==> src/rtl/regfile_sb.sv <==
// Two-write-port register file with optional write-to-read bypass and a busy scoreboard.
// Supplies operands, flags RAW/WAW hazards and tracks how many registers are waiting for writeback.
module regfile_sb #(
    parameter int DATA_W = 16,
    parameter int NREGS  = 16,
    parameter int ADDR_W = 4,
    parameter bit BYPASS = 1'b1
) (
    input  logic              clk,
    input  logic              rst,
    input  logic [ADDR_W-1:0] rs1_addr,
    input  logic [ADDR_W-1:0] rs2_addr,
    output logic [DATA_W-1:0] rs1_data,
    output logic [DATA_W-1:0] rs2_data,
    output logic              rs1_busy,
    output logic              rs2_busy,
    input  logic              wr0_en,
    input  logic [ADDR_W-1:0] wr0_addr,
    input  logic [DATA_W-1:0] wr0_data,
    input  logic              wr1_en,
    input  logic [ADDR_W-1:0] wr1_addr,
    input  logic [DATA_W-1:0] wr1_data,
    input  logic              issue_valid,
    input  logic [ADDR_W-1:0] issue_rd,
    input  logic              issue_use1,
    input  logic              issue_use2,
    output logic              issue_stall,
    output logic [ADDR_W:0]   pending_cnt
);

    logic [DATA_W-1:0] regs [NREGS];
    logic [NREGS-1:0]  busy;
    logic [NREGS-1:0]  busy_nxt;
    logic [NREGS-1:0]  set_vec;
    logic [NREGS-1:0]  clr_vec;
    logic [ADDR_W:0]   n_rise;
    logic [ADDR_W:0]   n_fall;
    logic [ADDR_W:0]   cnt_q;
    logic              waw;
    logic              issue_fire;

    // Returns {busy, data} as seen by a read port; wr1 beats wr0 when both hit.
    function automatic logic [DATA_W:0] lookup(input logic [ADDR_W-1:0] addr,
                                               input logic [DATA_W-1:0] stored_data,
                                               input logic              stored_busy);
        logic [DATA_W:0] res;
        res = {stored_busy, stored_data};
        if (addr == '0) begin
            res = '0;
        end else if (BYPASS && wr1_en && (wr1_addr == addr)) begin
            res = {1'b0, wr1_data};
        end else if (BYPASS && wr0_en && (wr0_addr == addr)) begin
            res = {1'b0, wr0_data};
        end
        return res;
    endfunction

    always_comb begin
        logic [DATA_W:0] r1;
        logic [DATA_W:0] r2;
        logic [DATA_W:0] rd;
        r1 = lookup(rs1_addr, regs[rs1_addr], busy[rs1_addr]);
        r2 = lookup(rs2_addr, regs[rs2_addr], busy[rs2_addr]);
        rd = lookup(issue_rd, regs[issue_rd], busy[issue_rd]);
        rs1_data = r1[DATA_W-1:0];
        rs1_busy = r1[DATA_W];
        rs2_data = r2[DATA_W-1:0];
        rs2_busy = r2[DATA_W];
        waw      = rd[DATA_W];
    end

    // Handshake: issue_valid is the request, !issue_stall the grant; an instruction
    // issues (and claims issue_rd) only in a cycle where both hold.
    assign issue_stall = issue_valid & ((issue_use1 & rs1_busy) | (issue_use2 & rs2_busy) | waw);
    assign issue_fire  = issue_valid & ~issue_stall;

    always_comb begin
        set_vec = '0;
        clr_vec = '0;
        if (wr0_en) clr_vec[wr0_addr] = 1'b1;
        if (wr1_en) clr_vec[wr1_addr] = 1'b1;
        if (issue_fire) set_vec[issue_rd] = 1'b1;
        set_vec[0] = 1'b0;
        clr_vec[0] = 1'b0;
        // Set dominates clear so a re-claimed register stays busy.
        busy_nxt = set_vec | (busy & ~clr_vec);
    end

    // Counter moves by the number of bits that actually changed, so it tracks popcount.
    always_comb begin
        n_rise = '0;
        n_fall = '0;
        for (int i = 0; i < NREGS; i++) begin
            n_rise = n_rise + (ADDR_W+1)'(busy_nxt[i] & ~busy[i]);
            n_fall = n_fall + (ADDR_W+1)'(busy[i] & ~busy_nxt[i]);
        end
    end

    always_ff @(posedge clk or negedge rst) begin
        if (!rst) begin
            for (int i = 0; i < NREGS; i++) regs[i] <= '0;
            busy  <= '0;
            cnt_q <= '0;
        end else begin
            if (wr0_en && (wr0_addr != '0)) regs[wr0_addr] <= wr0_data;
            if (wr1_en && (wr1_addr != '0)) regs[wr1_addr] <= wr1_data;
            busy  <= busy_nxt;
            cnt_q <= cnt_q + n_rise - n_fall;
        end
    end

    assign pending_cnt = cnt_q;

endmodule

==> config.mk <==
export PLATFORM = ihp-sg13g2
export DESIGN_NAME = regfile_sb
export DESIGN_NICKNAME = d
export VERILOG_FILES = /design/src/rtl/regfile_sb.sv
export SDC_FILE = /design/constraint.sdc
export NUM_CORES = 1
export LEC_CHECK = 0
export BUFFER_PORTS_ARGS = -buffer_cell sg13g2_buf_1
export CELL_PAD_IN_SITES_DETAIL_PLACEMENT = 1
export CELL_PAD_IN_SITES_GLOBAL_PLACEMENT = 1
export CORE_MARGIN = 24
export CORE_UTILIZATION = 51
export DETAILED_ROUTE_END_ITERATION = 10
export PLACE_DENSITY_LB_ADDON = 0.1
export SYNTH_ARGS = -nofsm -noshare
export SYNTH_HDL_FRONTEND = slang
export SYNTH_SLANG_ARGS = --single-unit
==> constraint.sdc <==
create_clock -name clk -period 4.7 [get_ports clk]
set_input_delay 0.94 -clock clk [delete_from_list [all_inputs] [get_ports clk]]
set_output_delay 0.94 -clock clk [all_outputs]
set_load 0.05 [all_outputs]
### Yosys cells after proc, flatten, opt, wreduce, memory -nomap -nowiden

Index checks and enable logic that the tools add are counted.

| word-level totals | value |
|---|---|
| output and inout bits | 40 |
| logic and storage cells | 210 |
| bits in registers | 277 |

| cells by class | value |
|---|---|
| bitwise gates (word level) | 80 |
| mux-type cells | 41 |
| add/subtract/negate cells | 32 |
| reductions and logical operators | 18 |
| magnitude comparators | 15 |
| equality and inequality tests | 6 |

Operators with widths:

| operator | count |
|---|---|
| $bwmux 256 | 2 |
| $mux 256 | 2 |
| $bmux 16 s4 | 3 |
| $mux 16 | 11 |
| $and 1x5->5 | 32 |
| $not 1->5 | 32 |
| $add 5x5->5 | 31 |
| $mux 17 | 9 |
| $demux 16 s4 | 2 |
| $or 16x16->16 | 2 |
| $ge 5x5->1 const B | 5 |
| $lt 4x5->1 const B | 5 |
| $not 4->5 | 5 |
| $eq 4x4->1 | 6 |
| $and 16x16->16 | 1 |
| $not 16->16 | 1 |
| $logic_and 1x1->1 | 13 |
| $bmux 1 s4 | 3 |
| $demux 1 s4 | 3 |
| $ge 4x1->1 const B | 3 |
| $logic_not 4->1 | 3 |
| $lt 5x1->1 const B | 2 |
| $reduce_bool 4->1 | 2 |
| $mux 1 | 6 |
| 4 further kinds | 8 |

### Depth between registers and ports, before layout

| logic depth | value |
|---|---|
| depth in word-level cells | 33 |
| gate-level depth with buffers | 26 |

### Worst setup path after synthesis

No wires, ideal clock.

| path | value |
|---|---|
| kind | input to register |
| from | input rs1_addr[0] |
| to | register cnt_q[4] (netlist: pending_cnt[4]) |
| arrival time | 3.926 ns |
| path buffers | 6 |
| path slack | 0.647 ns |
| setup time | 0.127 ns |
| stages on the path | 23 |
| path through | buf_8 buf_16 mux2_1 nor3_1 or3_1 nor4_2 a21o_1 buf_2 buf_8 o21ai_1 a221oi_1 xnor2_1 buf_8 xor2_1 buf_8 mux2_1 nand2_1 mux2_1 or4_1 xor2_1 a22oi_1 o21ai_1 xnor2_1 |

| on the way | value |
|---|---|
| cells in the longest elaborated chain, start to end | 31 |

RTL lines:

| element | line | text |
|---|---|---|
| start: declaration | 11 | `input logic [ADDR_W-1:0] rs1_addr,` |
| $bmux 1 s4 or $eq 4x4->1 (tied branches) | 62, 52 |  |
| $mux 1 (implied by the code) or $logic_and 1x1->1 (tied branches) | 62, 52 |  |
| $mux 17 | 52 | `end else if (BYPASS && wr0_en && (wr0_addr == addr)) begin` |
| $mux 17 | 50 | `end else if (BYPASS && wr1_en && (wr1_addr == addr)) begin` |
| $mux 17 (*) | 48 | `if (addr == '0) begin` |
| net rs1_busy | 15 | `output logic rs1_busy,` |
| $and 1x1->1 (*) | 74 | `assign issue_stall = issue_valid & ((issue_use1 & rs1_busy) \| (issue_use2 & rs2_busy) \| waw);` |
| $or 1x1->1 (*) (2 in a row) | 74 |  |
| (+2 left out) | n/a |  |
| $and 1x1->1 (*) | 75 | `assign issue_fire = issue_valid & ~issue_stall;` |
| $mux 16 (*) | 82 | `if (issue_fire) set_vec[issue_rd] = 1'b1;` |
| $or 16x16->16 (*) | 86 | `busy_nxt = set_vec \| (busy & ~clr_vec);` |
| $and 1x5->5 or $not 1->5 (tied branches) | 94, 95 |  |
| $add 5x5->5 or $and 1x5->5 (tied branches) | 94, 95 |  |
| $add 5x5->5, on equally long branches (14 in a row) | 94, 95 |  |
| $add 5x5->5, on equally long branches | 108, 95 |  |
| $sub 5x5->5 (*) | 108 | `cnt_q <= cnt_q + n_rise - n_fall;` |
| end signal: assignment | 108 |  |
| end: declaration | 38 | `logic [ADDR_W:0] cnt_q;` |

Mark *: on every way through the listed nets, which the timed path passes. The rest lies on a longest branch. The select of a mux whose other input is x is not followed.

### Final worst setup path

| path | value |
|---|---|
| from | input rs1_addr[1] |
| to | output rs1_data[13] |

| on the way | value |
|---|---|
| cells in the longest elaborated chain, start to end | 7 |

RTL lines:

| element | line | text |
|---|---|---|
| $not 4->5 (implied by the code) | 62 | `r1 = lookup(rs1_addr, regs[rs1_addr], busy[rs1_addr]);` |
| $bmux 16 s4 | 62 |  |
| $mux 16 (implied by the code) (2 in a row) | 62 |  |
| $mux 17 | 52 |  |
| $mux 17 | 50 |  |
| $mux 17 (*) | 48 |  |
| end: declaration | 13 | `output logic [DATA_W-1:0] rs1_data,` |

Mark *: on every way between the ends. The rest lies on a longest branch, timed or not. The select of a mux whose other input is x is not followed.

==> results by group <==
Setup path
  – Worst reg-to-reg setup slack: 1020 ps
  – Crit-path cells: buf_1, buf_1, buf_1, buf_1, buf_1, buf_1, mux2_1, a22oi_1, inv_1, mux4_1, mux2_1, nand2_1, a21oi_1, buf_1
  – Crit path max fanout: 8
  – Crit path DAT: 3560 ps
  – Worst Setup SP: rs1_addr[1]
  – Reg2Reg Launch Point: busy[15]$_DFF_PN0_
  – Crit Reg-Reg Endpoint: pending_cnt[4]$_DFF_PN0_
  – Critical path depth: 14
  – Crit-path max cell delay: 340 ps
  – Critical path type: in -> out
  – Critical path buffer and inverter count: 8
  – Worst Setup Start Kind: primary input
  – Critical-path top delay cell: buf_1
  – Top delay family on crit path: buffers and inverters
  – Crit path to: rs1_data[13]
  – Crit end category: output pin
  – Crit path top cell by count: buf_1
  – R2R cell count: 20
  – Worst path required time: roughly 3800 ps

Power
  – Max VDD drop: 6.988 mV
  – PD cells: 212.0 nW/um2
  – Leakage: around 2000 nW

Clocking
  – Clock buffer depth: 3
  – Post-CTS sizing: 0
  – CTS tree: built
  – Setup Fix Bufs, Post-CTS: 0
  – Clock buffer count from CTS: 42
  – Worst-path clk slew: approximately 30 ps
  – CTS HTree Levels: 3
  – Root Driver: buf_8
  – Clock tree sinks: 260
  – Clk Latency, worst-skew pair: 320 ps
  – Hold bufs inserted after CTS: 0

Min path
  – Hold Path Class: reg -> reg

Logic synthesis
  – Top_reg_cell synth: dfrbpq_1
  – Syn Std Cell Area: 36960 um2
  – Flops & latches, synth: between 200 and 300
  – Largest family of logic cells by synthesized area: multiplexers
  – Post-synthesis cell count: 2246
  – Xor/xnor cell area share of the yosys netlist: under 10%
  – Mux share of post-synthesis cell area: 25.53%
  – Compound-gate portion of the synthesized area: 13.31%
  – Syn Nets: about 2300
  – Synth warnings: 1
  – Simple-gate area share of the yosys netlist: 15.63%
  – Sequential share of the synthesized area: 34.46%
  – Synth cell types: 39
  – Syn_area_per_cell: ~16 um2

Drt
  – Via density: 7.568
  – Routed length on Metal2: 52950 um
  – Metal4 wire len: 4874 um
  – DRT antenna net count: 0
  – DRC errors left: 0
  – Vias: 18250
  – Drt pass-1 iters: 5
  – Metal3 wire len: 47690 um
  – DRT Wirelength: around 110000 um
  – DR iter-0 viols: between 1000 and 1500
  – WL/cell: about 44 um

Placed design
  – Placed cells: 2361
  – PortBufs: 98
  – HPWL after DPL: 83040 um
  – Placer Congestion: 0.5009
  – Area after DPL: between 30000 and 40000 um2

Floorplanning
  – Die footprint: just over 100000 um2
  – I/O pin count: 99
  – Core ar.: 71120 um2
  – Die Span Y: 317.2 um
  – Die X: 317.2 um
  – Well Taps: 0
  – Num rows: 70
  – Starting Density: 51.97%

Run status
  – Status: complete, no violations

STA
  – Relative slew slack: 66.27%
  – Tmin final: 4497 ps
  – Worst-Margin Slew: 845.8 ps
  – Fin crit share: 95.68%
  – Hold violation total from the final report: 0
  – Clk_skew: 4.056 ps
  – Max-fanout violation count: 0
  – Endpoints failing setup: 0
  – Setup repair after global routing missed its margin: no
  – Hold WS: approximately 370 ps
  – Setup_tns: 0 ps
  – Fmax: ~220 MHz
  – Max-slew violation count: 0

Global route
  – Number of global-route vias before repair: ~19000
  – Initial antenna violation count: 0
  – Largest net degree at the start of global routing: 9
  – First-pass GRT wire length: 154100 um
  – Global-route usage over all layers: between 10% and 20%
  – GR Overflow Total: 0

Layout
  – Final cell count without fillers: between 2000 and 2500
  – Area growth syn-to-layout: 5.723%
  – Final net count: approximately 2500
  – Final non-filler cell area: 39080 um2
  – Post-layout util: 54.95%
  – # diodes: 0
  – Share of cells above drive strength 1: 3.277%

Flow run
  – Max-cap violations: 0
-- metrics by stage --
stage                     setup WS (ps)  total power [mW]
after global placement            261.8             6.079
after global routing              53.88             8.571
final                             203.0             8.283
after floorplan                   647.0             5.663
after CTS                         223.8             8.252
after detailed placement          70.47             6.153
-- placed cells by master (no fill, tap or decap), types with 3 or more instances in the layout --
cell type,count
a21o_1,22
a21oi_1,217
a21oi_2,4
a221oi_1,19
a22oi_1,42
and2_1,11
and3_1,6
and4_1,8
buf_1,433
buf_16,40
buf_2,5
buf_8,10
dfrbpq_1,260
inv_1,58
mux2_1,243
mux4_1,132
nand2_1,285
nand2b_1,18
nand3_1,29
nand3b_1,5
nand4_1,13
nor2_1,52
nor2_2,4
nor2b_1,171
nor2b_2,3
nor3_1,32
nor4_1,10
nor4_2,6
o21ai_1,206
or2_1,9
or3_1,3
or4_1,4
xnor2_1,25
xor2_1,19
-- worst min-delay path: cells and delay by family, from the launching register on --
kind	cells	cell delay (ps)
DFF	1	180
xor gates and xnor gates	2	140
-- where the power goes --
group | switching, mW | internal [mW]
logic | 1.11 | 1.05
clock network | 0.729 | 1.37
registers | 0.316 | 3.70
total | 2.16 | 6.13
-- sequential cells by signal (all words and copies together) (netlist names) --
signal       count
regs           240
busy            15
pending_cnt      5
-- cell type report --
| type | count | area, um2 |
|---|---|---|
| fillers | 4589 | 32040 |
| multi-input cells | 1604 | 20780 |
| flip-flops and latches | 260 | 12740 |
| repair buffers | 439 | 3211 |
| clock buffers | 49 | 2027 |
| inverters | 58 | 315.7 |
| clock inverters | 1 | 10.89 |
-- Yosys cell counts (29+ instances only) --
library cell	n	area share, %
a21oi_1	217	5.3
a22oi_1	42	1.2
buf_1	235	4.6
buf_2	37	0.91
dfrbpq_1	260	34
inv_1	58	0.85
mux2_1	243	12
mux4_1	132	14
nand2_1	285	5.6
nand3_1	29	0.71
nor2_1	52	1.0
nor2b_1	171	4.2
nor3_1	32	0.79
o21ai_1	206	5.1
-- kinds of logic after synthesis --
kind of cell / count (synthesis)
AND/OR/NAND/NOR: 674
buffers and inverters: 382
multiplexers: 375
AO/OA/AOI/OAI: 511
XOR/XNOR: 44
flip-flops: 260
-- worst min path at each step --
stage | startpoint | slack (ps) | endpoint | depth (start not counted)
after global placement | busy[8]$_DFF_PN0_ | 360 | busy[8]$_DFF_PN0_ | 2
after detailed placement | pending_cnt[4]$_DFF_PN0_ | 360 | pending_cnt[4]$_DFF_PN0_ | 2
after global routing | pending_cnt[4]$_DFF_PN0_ | 400 | pending_cnt[4]$_DFF_PN0_ | 2
final | pending_cnt[4]$_DFF_PN0_ | 370 | pending_cnt[4]$_DFF_PN0_ | 2
after CTS | pending_cnt[4]$_DFF_PN0_ | 370 | pending_cnt[4]$_DFF_PN0_ | 2
after floorplan | busy[6]$_DFF_PN0_ | 330 | busy[6]$_DFF_PN0_ | 3
-- metal layers --
layer / up-vias / global-route usage, % / part of all wire (%)
Metal2: 9076 / 31.93 / 50
Metal3: 612 / 21.79 / 45
Metal4: 24 / 0.6240 / 4.6
Metal5: - / 0 / 0.28
Metal1: 8535 / - / -
(Power assumes the default switching activity.)
